$ cat src/rtl/dut_host_sequencer.sv
// dut_host_sequencer
//
// Host-side initiator for the processor Start/Ack program handshake.
// Loads LOAD_LEN source words into data memory, pulses DutStart for START_CYC
// cycles, waits for DutAck while counting cycles (bounded by TIMEOUT), then
// streams RES_LEN words of data memory back out as results.
//
// Ports:
//   Clk, Reset            clock (posedge), synchronous active-low reset
//   Go                    begin a run (honoured in IDLE and DONE only)
//   SrcValid/SrcData/SrcReady   source stream feeding the load phase
//   HostSel/HostWrEn/HostAddr/HostWrData/HostRdData
//                         data-memory host port (owned while HostSel=1)
//   DutStart, DutAck      processor program handshake
//   ResValid/ResData/ResReady   result stream produced by the drain phase
//   Busy, Done            run status (Busy: not IDLE/DONE, Done: in DONE)
//   TimedOut              last run gave up waiting for DutAck
//   CycleCount            WAIT cycles seen with DutAck low in the last run
module dut_host_sequencer #(
  parameter int AW        = 8,
  parameter int DW        = 8,
  parameter int LOAD_BASE = 0,
  parameter int LOAD_LEN  = 64,
  parameter int RES_BASE  = 64,
  parameter int RES_LEN   = 64,
  parameter int START_CYC = 2,
  parameter int TIMEOUT   = 4096
) (
  input  logic          Clk,
  input  logic          Reset,
  input  logic          Go,
  input  logic          SrcValid,
  input  logic [DW-1:0] SrcData,
  output logic          SrcReady,
  output logic          HostSel,
  output logic          HostWrEn,
  output logic [AW-1:0] HostAddr,
  output logic [DW-1:0] HostWrData,
  input  logic [DW-1:0] HostRdData,
  output logic          DutStart,
  input  logic          DutAck,
  output logic          ResValid,
  output logic [DW-1:0] ResData,
  input  logic          ResReady,
  output logic          Busy,
  output logic          Done,
  output logic          TimedOut,
  output logic [15:0]   CycleCount
);

  localparam int MAX_LEN = (LOAD_LEN > RES_LEN) ? LOAD_LEN : RES_LEN;
  localparam int IW      = $clog2(MAX_LEN + 1) + 1;

  // Last index of each phase; the zero-length encodings are never compared
  // because the corresponding state is skipped entirely.
  localparam logic [IW-1:0] LOAD_LAST  = IW'(LOAD_LEN - 1);
  localparam logic [IW-1:0] RES_LAST   = IW'(RES_LEN - 1);
  localparam logic [31:0]   START_LAST = 32'(START_CYC - 1);
  localparam logic [31:0]   TO_LAST    = 32'(TIMEOUT - 1);
  localparam logic [AW-1:0] LOAD_BASE_A = AW'(LOAD_BASE);
  localparam logic [AW-1:0] RES_BASE_A  = AW'(RES_BASE);
  localparam bit            HAS_LOAD   = (LOAD_LEN > 0);
  localparam bit            HAS_RES    = (RES_LEN > 0);

  typedef enum logic [2:0] {
    S_IDLE  = 3'd0,
    S_LOAD  = 3'd1,
    S_START = 3'd2,
    S_WAIT  = 3'd3,
    S_DRAIN = 3'd4,
    S_DONE  = 3'd5
  } state_t;

  state_t        state_q, state_d;
  logic [IW-1:0] idx_q, idx_d;
  // Phase counter: START pulse length, then WAIT cycles toward the timeout.
  // Kept separate from CycleCount so a TIMEOUT beyond 16 bits still works
  // while CycleCount saturates.
  logic [31:0]   cnt_q, cnt_d;
  logic [15:0]   cyc_q, cyc_d;
  logic          to_q, to_d;

  function automatic logic [15:0] sat_inc16(input logic [15:0] v);
    return (v == 16'hFFFF) ? v : v + 16'd1;
  endfunction

  // Base + index, wrapping modulo 2^AW.
  function automatic logic [AW-1:0] wrap_addr(input logic [AW-1:0] base,
                                              input logic [IW-1:0] off);
    return base + AW'(off);
  endfunction

  // Next-state and counter updates
  always_comb begin
    state_d = state_q;
    idx_d   = idx_q;
    cnt_d   = cnt_q;
    cyc_d   = cyc_q;
    to_d    = to_q;
    case (state_q)
      S_IDLE, S_DONE: begin
        if (Go) begin
          idx_d   = '0;
          cnt_d   = '0;
          cyc_d   = '0;
          to_d    = 1'b0;
          state_d = HAS_LOAD ? S_LOAD : S_START;
        end
      end
      S_LOAD: begin
        // SrcReady is 1 throughout LOAD, so SrcValid alone is the handshake.
        if (SrcValid) begin
          if (idx_q == LOAD_LAST) begin
            idx_d   = '0;
            cnt_d   = '0;
            state_d = S_START;
          end else begin
            idx_d = idx_q + IW'(1);
          end
        end
      end
      S_START: begin
        if (cnt_q == START_LAST) begin
          cnt_d   = '0;
          cyc_d   = '0;
          state_d = S_WAIT;
        end else begin
          cnt_d = cnt_q + 32'd1;
        end
      end
      S_WAIT: begin
        if (DutAck) begin
          idx_d   = '0;
          state_d = HAS_RES ? S_DRAIN : S_DONE;
        end else begin
          cyc_d = sat_inc16(cyc_q);
          if (cnt_q == TO_LAST) begin
            to_d    = 1'b1;
            state_d = S_DONE;
          end else begin
            cnt_d = cnt_q + 32'd1;
          end
        end
      end
      S_DRAIN: begin
        if (ResReady) begin
          if (idx_q == RES_LAST) begin
            state_d = S_DONE;
          end else begin
            idx_d = idx_q + IW'(1);
          end
        end
      end
      default: state_d = S_IDLE;
    endcase
  end

  // Output decode: strobes from state; only LOAD write-through and DRAIN
  // read-through pass inputs straight to outputs.
  always_comb begin
    SrcReady   = 1'b0;
    HostSel    = 1'b0;
    HostWrEn   = 1'b0;
    HostAddr   = '0;
    HostWrData = '0;
    DutStart   = 1'b0;
    ResValid   = 1'b0;
    ResData    = '0;
    Busy       = 1'b0;
    Done       = 1'b0;
    case (state_q)
      S_LOAD: begin
        SrcReady   = 1'b1;
        HostSel    = 1'b1;
        HostWrEn   = SrcValid;
        HostAddr   = wrap_addr(LOAD_BASE_A, idx_q);
        HostWrData = SrcData;
        Busy       = 1'b1;
      end
      S_START: begin
        DutStart = 1'b1;
        Busy     = 1'b1;
      end
      S_WAIT: begin
        Busy = 1'b1;
      end
      S_DRAIN: begin
        HostSel  = 1'b1;
        HostAddr = wrap_addr(RES_BASE_A, idx_q);
        ResValid = 1'b1;
        ResData  = HostRdData;
        Busy     = 1'b1;
      end
      S_DONE: begin
        Done = 1'b1;
      end
      default: ;
    endcase
  end

  assign TimedOut   = to_q;
  assign CycleCount = cyc_q;

  // State register
  always_ff @(posedge Clk) begin
    if (!Reset) begin
      state_q <= S_IDLE;
      idx_q   <= '0;
      cnt_q   <= '0;
      cyc_q   <= '0;
      to_q    <= 1'b0;
    end else begin
      state_q <= state_d;
      idx_q   <= idx_d;
      cnt_q   <= cnt_d;
      cyc_q   <= cyc_d;
      to_q    <= to_d;
    end
  end

endmodule

$ cat config.mk
export PLATFORM = asap7
export DESIGN_NAME = dut_host_sequencer
export DESIGN_NICKNAME = d
export VERILOG_FILES = /design/src/rtl/dut_host_sequencer.sv
export SDC_FILE = /design/constraint.sdc
export NUM_CORES = 1
export LEC_CHECK = 0
export ABC_AREA = 1
export BUFFER_PORTS_ARGS = -buffer_cell BUFx4_ASAP7_75t_R
export CORE_MARGIN = 2
export CORE_UTILIZATION = 34
export CORNER = TC
export CTS_CLUSTER_DIAMETER = 8
export DETAILED_ROUTE_END_ITERATION = 7
export HOLD_SLACK_MARGIN = 6.0
export SYNTH_ARGS = -nofsm -noshare
export SYNTH_HDL_FRONTEND = slang
export SYNTH_SLANG_ARGS = --single-unit
export TNS_END_PERCENT = 10
$ cat constraint.sdc
# times in ps, capacitances in fF
create_clock -name Clk -period 290 [get_ports Clk]
set_input_delay 58 -clock Clk [delete_from_list [all_inputs] [get_ports Clk]]
set_output_delay 58 -clock Clk [all_outputs]
set_load 2 [all_outputs]
# Yosys cells after proc, flatten, opt, wreduce, memory -nomap -nowiden
# Cells that the tools add are included.
# classes
addsub	4
eq_ne	22
n_mux	42
n_reduce_logical	13
# ops
op	n
32-bit 2-to-1 mux	6
32-bit case mux with 4 select lines	1
16-bit 2-to-1 mux	4
8-bit 2-to-1 mux	8
16-bit case mux with 3 select lines	1
32-bit by 1-bit adder with 32-bit output, second input constant	1
32-bit by 1-bit == test with 1-bit output, second input constant	1
32-bit by 12-bit == test with 1-bit output, second input constant	1
8-bit case mux with 4 select lines	1
3-bit 2-to-1 mux	8
2-bit inequality test, second input constant	12
16-bit by 1-bit adder with 16-bit output, second input constant	1
16-bit == test, second input constant	1
8-bit case mux with 2 select lines	1
3-bit case mux with 5 select lines	1
6-bit AND reduction	2
1-bit 2-to-1 mux	10
7-bit by 8-bit adder with 8-bit output, first input constant	1
8-bit by 1-bit adder with 8-bit output, second input constant	1
8-bit by 6-bit == test with 1-bit output, second input constant	1
4-bit nonzero test	2
7-bit AND reduction	1
3-bit by 2-bit == test with 1-bit output, second input constant	2
3-bit == test, second input constant	2
10 further kinds	11
# totals
reg_bits	60
input_bits	22

# Depth between registers and ports, before layout
# Gate-level depths: netlist (run 1).
# depth
ltp_word	4
depth_mapped	13
mapped_depth_nobuf	12

# Worst setup path after synthesis (run 1)
# Ideal clock, no wire load.
# synth_timing
path_kind	register -> register
startpoint	reg state_q[2]
endpoint	reg idx_q[3]
setup_time_ps	21.5
arrival_time_ps	303.9
setup_slack_ps	-35.5
stages_incl_launch_ff	11
path_cell_list	DFFHQNx1 > INVx3 > OAI21x1 > NAND2x2 > OR2x2 > NAND2x2 > AOI21x1 > NAND2x2 > INVx3 > NAND2x1 > AOI21x1
# synth_via
elab_chain_len	4
# synth_lines
item	line_no	rtl
start, declared	74	state_t state_q, state_d;
start signal, assigned	213	state_q <= state_d;
3-bit == test or 3-bit logical NOT (tied branches)	100	case (state_q)
2-bit OR reduction	100	
4-bit nonzero test (no line) or 2-bit inequality test (tied branches)	--	
6-bit AND reduction (no line)	--	
end signal, assigned	214	idx_q <= idx_d;
end, declared	75	logic [IW-1:0] idx_q, idx_d;
# Parallel ways exist; a longest one is shown, timed or not.
# A chain may end at the register's enable or synchronous reset.

# Worst setup path after layout (run 1)
# layout_timing
startpoint	reg state_q[0]
endpoint	out ResData[6]
# layout_via
elab_chain_len	2
# layout_lines
item	line_no	rtl
3-bit == test	171	case (state_q)
8-bit 2-to-1 mux	171	
end, declared	43	output logic [DW-1:0] ResData,
# Every way passes these cells.

==> results of run 1 <==
==> cell usage after synthesis, types with 6 or more instances <==
library cell | n | share of area [%]
INVx1 | 71 | 3.9
OAI21x1 | 27 | 4.0
AOI21x1 | 73 | 11
AND2x2 | 37 | 4.1
BUFx3 | 6 | 0.67
XNOR2x2 | 6 | 1.2
NOR2x1 | 98 | 11
OA21x2 | 14 | 1.8
NOR2x2 | 10 | 1.8
AO21x1 | 36 | 4.0
NAND2x2 | 8 | 1.5
DFFHQNx1 | 60 | 22
NAND3x1 | 33 | 6.7
AND3x1 | 19 | 2.1
XOR2x2 | 15 | 3.1
BUFx6f | 6 | 1.1
NAND2x1 | 123 | 14
BUFx2 | 18 | 1.7
==> final cells by class <==
| class | instances | area (um2) |
|---|---|---|
| fill | 1204 | 124 |
| multi-input combinational | 520 | 54.8 |
| timing repair buffer | 192 | 20.0 |
| sequential | 60 | 17.5 |
| inverter | 80 | 3.73 |
| tap | 110 | 3.21 |
| clock buffer | 12 | 1.68 |
| clock inverter | 4 | 0.321 |
==> logic make-up (layout without fill, tap and decap cells) <==
family,after synthesis,count (layout),share of synthesized area (%)
AND/OR/NAND/NOR,344,345,43.6
AO/OA/AOI/OAI,154,154,21.4
buffers and inverters,113,288,8.56
XOR/XNOR,21,21,4.27
flip-flops,60,60,22.2
==> path summary, 6_finish.rpt <==
check	from	slack, ps	end	depth (start not counted)
worst max-delay path	state_q[0]$_SDFFE_PN0P_	-51	ResData[6]	6
worst min-delay path	Reset	30	idx_q[5]$_SDFFE_PN0P_	3
worst max register to register	state_q[2]$_SDFFE_PN0P_	-27	cnt_q[25]$_SDFFE_PN0P_	12
worst min register to register	TimedOut$_SDFFE_PN0P_	69	TimedOut$_SDFFE_PN0P_	2
==> state kept, by name, summed over array words and instances (netlist names) <==
signal      count
CycleCount     16
TimedOut        1
cnt_q          32
idx_q           8
state_q         3
==> per-stage QoR <==
stage | hold slack (ps) | cells | power (mW) | TNS, ps
after global routing | 27.1 | 978 | 1.18 | -3366
final | 30.1 | 978 | 1.14 | -2414
after CTS | 27.7 | 975 | 1.12 | -2337
after global placement | 69.6 | 946 | 0.880 | -16.6
after floorplan | 64.6 | 692 | 0.701 | -1071
after detailed placement | 69.7 | 946 | 0.879 | -62.8
==> critical path: stages (launching register included) <==
cell and delay (ps):
DFFHQNx2 72, NAND2x1 20, BUFx3 22, NOR2x2 20, BUFx3 33, AND2x2 23
BUFx4 26
==> where the power goes <==
part	switching, mW	total [mW]	internal (mW)
registers	0.00889	0.270	0.262
clock network	0.105	0.221	0.117
logic	0.365	0.644	0.279
total	0.479	1.14	0.657
==> metal layers <==
| layer | wire length (um) | global-route usage (%) | part of all wire [%] |
|---|---|---|---|
| M7 | 0 | 0 | 0 |
| M6 | 0 | 0 | 0 |
| M2 | 716 | 12.9 | 42 |
| M3 | 830 | 11.7 | 49 |
| M4 | 85 | 1.42 | 5.0 |
| M5 | 77 | 1.85 | 4.5 |
==> repair_timing <==
| item | CTS | global route |
|---|---|---|
| setup buffers | 12 | 3 |
| endpoints found under the setup margin | 59 | 90 |
| hold buffers | 0 | 0 |
| pin swaps | 13 | 18 |
| cloned | 1 | 0 |
| resized for setup | 18 | 20 |
==> impl_metrics.json, run 1 <==
{
  "p_leak_nw": 109,
  "die_w_um": 19.2,
  "timing.slew.headroom_pct": 74.9,
  "n_antenna_cell": 0,
  "endpoint_kind": "output port",
  "placementRows": 55,
  "setup_ws_ps": -50.7,
  "place_area_um2": 96.8,
  "via_count": 5977,
  "initialDrtViolationCount": 67,
  "fin_crit_ps": 341,
  "start_util_pct": 35.0,
  "final_max_slew_viol_count": 0,
  "path_max_fanout": 10,
  "syn_avg_cell_area_um2": 0.114,
  "synth_flop_cell": "DFFHQNx1",
  "min_period_over_period_pct": 117,
  "drv_cap": 0,
  "clockRootBuffer": "BUFx4",
  "pre_cts_ws_ps": -4.48,
  "final_nets": 885,
  "dpl.hpwl_um": 1370,
  "async_reset_ff_share_pct": 0,
  "seq_area_frac_synth_pct": 22.2,
  "clock_path_buffers": 2,
  "die_h_um": 19.2,
  "portBuffers": 69,
  "htree_levels": 3,
  "ys_types": 31,
  "grt_pass1_vias": 5628,
  "gp_congestion": 0.543,
  "cts.clk_slew.worst_paths_ps": 23,
  "cts_buffers": 9,
  "crit_path_start_kind": "flop",
  "violations": "negative setup slack",
  "crit_type": "flop to output port",
  "finalSetupViolations": 87,
  "cp.arrival_ps": 283,
  "syn_to_final_growth_pct": 28.5,
  "final_util_pct": 45.0,
  "final_cell_mix": "NAND2x1, NOR2x1, BUFx3",
  "io_pins": 70,
  "clk_latency_ps": 64,
  "holdCritPathClass": "input port to flop",
  "drive_gt1_share_pct": 36.8,
  "totalWireLength_um": 1710,
  "max_freq_ghz": 2.94,
  "peakVddDrop_mv": 4.39,
  "hold_viol": 0,
  "drc": 0,
  "powerDensity_nw_per_um2": 11200,
  "final_common_cell": "NAND2x1",
  "synth_area_um2": 78.8,
  "worst_slew_pin_slew_ps": 80.4,
  "syn_nets": 714,
  "fin_skew_ps": 4.23,
  "grt_usage_pct": 5.74,
  "antenna_left": 0,
  "status": "finished with violations",
  "clock_sinks": 60,
  "syn_inst": 692,
  "grt_max_degree": 24,
  "rsz0062_at_grt": "yes",
  "yosysWarningCount": 1,
  "cp.required_ps": 232,
  "final_area_um2": 101,
  "die_area_um2": 370,
  "cts_tree": "built",
  "via_per_inst": 6.11,
  "drt-pass1-iter-count": 4,
  "core_region_area_um2": 225,
  "synth-seq-cells": 60,
  "overflow": 0,
  "wl_per_cell_um": 1.75,
  "grt_pass1_wl_um": 2760
}
(Power assumes the default switching activity.)
==> run 2, diff against run 1 <==
--- a/config.mk
+++ b/config.mk
@@ -6,13 +6,15 @@
 export NUM_CORES = 1
 export LEC_CHECK = 0
 export ABC_AREA = 1
-export BUFFER_PORTS_ARGS = -buffer_cell BUFx4_ASAP7_75t_R
+export BUFFER_PORTS_ARGS = -buffer_cell BUFx2_ASAP7_75t_R
 export CORE_MARGIN = 2
 export CORE_UTILIZATION = 34
 export CORNER = TC
 export CTS_CLUSTER_DIAMETER = 8
 export DETAILED_ROUTE_END_ITERATION = 7
 export HOLD_SLACK_MARGIN = 6.0
+export RECOVER_POWER = 50
+export SKIP_LAST_GASP = 1
 export SYNTH_ARGS = -nofsm -noshare
 export SYNTH_HDL_FRONTEND = slang
 export SYNTH_SLANG_ARGS = --single-unit
==> run 2 against run 1 <==
Effect of this change:
- the run still ends with negative setup slack unresolved
- via count hardly changed
- global-route usage is 0.093 points lower
- power is 1.5% lower
- worst hold slack better by 11 ps
- critical path type unchanged
- first-iteration DRC count is 21% higher
- die area stayed put
- largest cell class unchanged
- maximum frequency is 0.65% higher
- register-to-register slack worse by 4 ps
==> impl_metrics.json, run 2 (same netlist as run 1, synthesis figures left out) <==
{
  "hold_slack_ps": 41.1,
  "cts_buffers": 9,
  "placementRows": 55,
  "drc": 0,
  "gp_congestion": 0.560,
  "crit_path_start_kind": "flop",
  "grt_pass1_wl_um": 2730,
  "core_region_area_um2": 225,
  "powerDensity_nw_per_um2": 11400,
  "setup_ws_ps": -48.5,
  "syn_to_final_growth_pct": 24.7,
  "die_h_um": 19.2,
  "max_freq_ghz": 2.95,
  "final_max_slew_viol_count": 0,
  "final_util_pct": 43.6,
  "rsz0062_at_grt": "yes",
  "peakVddDrop_mv": 5.03,
  "clock_path_buffers": 2,
  "overflow": 0,
  "clockRootBuffer": "BUFx4",
  "n_antenna_cell": 0,
  "crit_start": "state_q[0]$_SDFFE_PN0P_",
  "dpl.hpwl_um": 1340,
  "drv_cap": 0,
  "io_pins": 70,
  "final_cell_mix": "NAND2x1, BUFx3, NOR2x1",
  "timing.slew.headroom_pct": 70.9,
  "dp_cells": 942,
  "grt_pass1_vias": 5689,
  "place_area_um2": 94.2,
  "fin_skew_ps": 5.13,
  "grt_usage_pct": 5.65,
  "status": "finished with violations",
  "final_nets": 882,
  "p_leak_nw": 101,
  "r2r_slack_ps": -31,
  "crit_end": "HostAddr[7]",
  "stdcell_count": 975,
  "hold_viol": 0,
  "totalWireLength_um": 1680,
  "antenna_left": 0,
  "cts.clk_slew.worst_paths_ps": 23,
  "start_util_pct": 35.0,
  "clock_sinks": 60,
  "drt-pass1-iter-count": 3,
  "path_max_fanout": 7,
  "worst_slew_pin_slew_ps": 93.2,
  "final_area_um2": 98.4,
  "reg2reg_from": "state_q[2]$_SDFFE_PN0P_",
  "crit_type": "flop to output port",
  "finalSetupViolations": 87,
  "min_period_over_period_pct": 117,
  "endpoint_kind": "output port",
  "final.setup.tns_ps": -2364,
  "fin_crit_ps": 338,
  "portBuffers": 69,
  "via_per_inst": 6.13,
  "cp.required_ps": 232,
  "drive_gt1_share_pct": 36.3,
  "largest_reg_flops": 32,
  "regMostFlops": "cnt_q",
  "r2r-end": "cnt_q[7]$_SDFFE_PN0P_",
  "initialDrtViolationCount": 81,
  "violations": "negative setup slack",
  "r2r_cells": 13,
  "holdCritPathClass": "input port to flop",
  "grt_max_degree": 23,
  "via_count": 5978,
  "clk_latency_ps": 64,
  "die_area_um2": 370,
  "wl_per_cell_um": 1.73,
  "htree_levels": 3,
  "cp.arrival_ps": 280,
  "cts_tree": "built",
  "die_w_um": 19.2,
  "final_common_cell": "NAND2x1"
}
run 2: cell types whose count changed in the layout (fill, tap and decap cells not counted), moves of 3 or more:
cell	previous run	this run
BUFx4	61	9
BUFx6f	31	22
BUFx2	0	64
BUFx4f	18	3
INVx3	8	5
BUFx3	91	103
run 2: final cells by class:
class	count	area, um2
clock buffers	15	2.07
clock inverters	1	0.0729
fillers	1219	127
inverters	80	3.75
multi-input cells	520	54.8
flip-flops and latches	60	17.5
well taps	110	3.21
repair buffers	189	16.9
run 2: timing repair:
item / CTS / global route
gates resized for setup: 15 / 3
hold endpoints to repair: 0 / 0
hold buffers: 0 / 0
setup endpoints to repair: 83 / 90
setup buffers: 15 / 2
pin swaps: 6 / 1
gates cloned: 1 / 0
run 2: metal layers:
metal	part of all wire [%]	global-route usage, %	routed length, um	up-vias
M3	48	11.4	814	188
M7	0	0	0	-
M1	-	-	-	2528
M2	42	12.8	701	3197
M6	0	0	0	0
M4	5.2	1.42	87	65
M5	4.8	1.77	81	0
run 2: how the worst min path moves through the flow:
stage,from,slack [ps],cells past startpoint,endpoint
2_1_floorplan,idx_q[5]$_SDFFE_PN0P_,65,1,idx_q[5]$_SDFFE_PN0P_
3_3_place_gp,idx_q[5]$_SDFFE_PN0P_,67,1,idx_q[5]$_SDFFE_PN0P_
3_5_place_dp,idx_q[5]$_SDFFE_PN0P_,67,1,idx_q[5]$_SDFFE_PN0P_
4_1_cts,Reset,41,3,state_q[2]$_SDFFE_PN0P_
5_1_grt,Reset,41,3,idx_q[3]$_SDFFE_PN0P_
6_report,Reset,41,3,cnt_q[3]$_SDFFE_PN0P_
run 2: critical path, cell delays in order, from the launching register on:
cell      delay, ps
DFFHQNx1         67
NAND2x1          26
BUFx3            23
NOR2x2           11
BUFx6f           23
AO21x1           25
AO21x1           21
BUFx3            20
run 2: stage by stage:
stage               power, mW  setup slack, ps
floorplan               0.701            -27.8
global placement        0.855            -8.75
detailed placement      0.855            -8.34
CTS                      1.12            -51.0
global route             1.16            -58.6
finish                   1.12            -48.5
run 2: where the power goes:
group	switching (mW)	leakage [nW]	internal, mW
registers	0.00916	13.3	0.261
logic	0.361	84.7	0.254
clock network	0.0970	2.82	0.136
==> run 3, diff against run 2 <==
==> constraint.sdc (replaced) <==
# times in ps, capacitances in fF
create_clock -name Clk -period 320 [get_ports Clk]
set_input_delay 64 -clock Clk [delete_from_list [all_inputs] [get_ports Clk]]
set_output_delay 64 -clock Clk [all_outputs]
set_load 2 [all_outputs]
==> run 3 against run 2 <==
Effect of this change:
- critical endpoint is now Busy
- critical path depth shrank 1
- highest routed layer unchanged
- clock skew shrank 0.57 ps
- the flow still finishes with violations (negative setup slack)
- via count shrank 4.1%
- register-to-register slack gained 28 ps
==> impl_metrics.json, run 3 (same netlist as run 1, synthesis figures left out) <==
{
  "violations": "negative setup slack",
  "cp.required_ps": 256,
  "status": "finished with violations",
  "power.total_mw": 0.914,
  "dpl.hpwl_um": 1300,
  "fin_skew_ps": 4.57,
  "final_common_cell": "NAND2x1",
  "grt_usage_pct": 5.46,
  "crit_slowest_cell": "DFFHQNx2",
  "largest_reg_flops": 32,
  "clock_path_buffers": 2,
  "r2r_cells": 11,
  "gp_congestion": 0.551,
  "cp.arrival_ps": 267,
  "wl_per_cell_um": 1.76,
  "p_leak_nw": 89.4,
  "start_util_pct": 35.0,
  "setup_ws_ps": -11.5,
  "totalWireLength_um": 1630,
  "endpoint_kind": "output port",
  "drt-pass1-iter-count": 4,
  "holdCritPathClass": "input port to flop",
  "core_region_area_um2": 225,
  "stdcell_count": 926,
  "pre_cts_ws_ps": 6.97,
  "antenna_left": 0,
  "final_cell_mix": "NAND2x1, NOR2x1, AOI21x1",
  "io_pins": 70,
  "portBuffers": 69,
  "final_nets": 834,
  "crit_type": "flop to output port",
  "powerDensity_nw_per_um2": 9840,
  "worstSetupPathDepth": 6,
  "die_w_um": 19.2,
  "drc": 0,
  "finalSetupViolations": 44,
  "crit_chain": "BUFx6f > NOR2x2 > NOR2x2 > BUFx6f > NAND2x1 > BUFx3",
  "hold_buffers": 0,
  "drive_gt1_share_pct": 32.6,
  "fin_crit_ps": 331,
  "peakVddDrop_mv": 3.81,
  "die_h_um": 19.2,
  "fill_cells": 1214,
  "dp_cells": 902,
  "path_max_fanout": 8,
  "htree_levels": 3,
  "syn_to_final_growth_pct": 17.8,
  "crit_buf_inv": 3,
  "initialDrtViolationCount": 71,
  "regArea_um2": 17.5,
  "max_stage_delay_ps": 71,
  "die_area_um2": 370,
  "multiInputGateArea_um2": 54.8,
  "hold_viol": 0,
  "clock_sinks": 60,
  "timing.slew.headroom_pct": 67.4,
  "drv_cap": 0,
  "whs_path_depth": 4,
  "n_antenna_cell": 0,
  "cts_buffers": 9,
  "grt_pass1_wl_um": 2620,
  "worst_slew_pin_slew_ps": 104,
  "grt_pass1_vias": 5354,
  "rsz0062_at_grt": "yes",
  "via_count": 5732,
  "min_period_over_period_pct": 104,
  "max_freq_ghz": 3.02,
  "crit_path_start_kind": "flop",
  "via_per_inst": 6.19,
  "placementRows": 55,
  "final_max_slew_viol_count": 0,
  "cts_tree": "built",
  "cp_top_family": "buffers and inverters",
  "grt_max_degree": 24,
  "cts.clk_slew.worst_paths_ps": 21,
  "overflow": 0,
  "regMostFlops": "cnt_q",
  "clockRootBuffer": "BUFx4",
  "clk_latency_ps": 64
}
==> run 3: changes by cell type in the layout (fill, tap and decap cells not counted), sizes merged <==
| cell | change |
|---|---|
| BUF | -50 |
| NOR2 | -1 |
| INV | +2 |
==> run 3: power breakdown <==
| part | leakage [nW] | switching (mW) | internal, mW |
|---|---|---|---|
| clock network | 2.05 | 0.0879 | 0.0858 |
| logic | 74.1 | 0.312 | 0.181 |
| registers | 13.3 | 0.00998 | 0.237 |
==> run 3: worst register-to-register path, stage by stage, from the launching register on <==
cell and delay (ps):
DFFHQNx2 71, BUFx6f 27, BUFx3 21, NAND2x1 17, NAND2x2 15, OAI21x1 23, NOR2x1 21, INVx1 14
NOR2x1 21, BUFx6f 31, AO21x1 38, AOI21x1 12
==> run 3: layout make-up <==
cell class                 count  share of cell area (%)
clock inverter                 3                   0.235
timing repair buffer         142                    13.0
multi-input combinational    519                    59.0
inverter                      80                    3.99
sequential                    60                    18.9
clock buffer                  12                    1.55
tap                          110                    3.45
==> run 3: timing repair <==
action / in CTS / in global routing
resized for setup: 5 / 6
endpoints found under the setup margin: 29 / 63
pin swaps: 1 / 1
setup buffers: 7 / 3
==> run 3: stage by stage <==
step / hold WS (ps) / util (%) / instance area [um2] / setup TNS [ps]
2_1_floorplan: 64.6 / - / 78.9 / 0
3_3_place_gp: 67.5 / 39.9 / 90.0 / 0
3_5_place_dp: 67.9 / 39.9 / 90.0 / 0
4_1_cts: 44.3 / 41.0 / 92.4 / -271
5_1_grt: 45.5 / 41.2 / 92.9 / -866
6_report: 47.6 / 41.2 / 92.9 / -183
==> run 3: path summary, 6_finish.rpt <==
path,startpoint,to,slack [ps]
setup reg to reg,state_q[2]$_SDFFE_PN0P_,cnt_q[21]$_SDFFE_PN0P_,-4
hold / removal,Reset,cnt_q[22]$_SDFFE_PN0P_,48
hold reg to reg,idx_q[5]$_SDFFE_PN0P_,idx_q[5]$_SDFFE_PN0P_,72
setup / recovery,state_q[2]$_SDFFE_PN0P_,Busy,-11
==> run 3: metal layers <==
layer	share of wire (%)	routed length [um]	vias up	track usage, %
M1	-	-	2431	-
M2	42	682	3043	12.5
M3	47	770	195	10.6
M4	5.9	96	63	1.77
M5	5.0	82	0	1.72
M6	0	0	0	0
M7	0	0	-	0
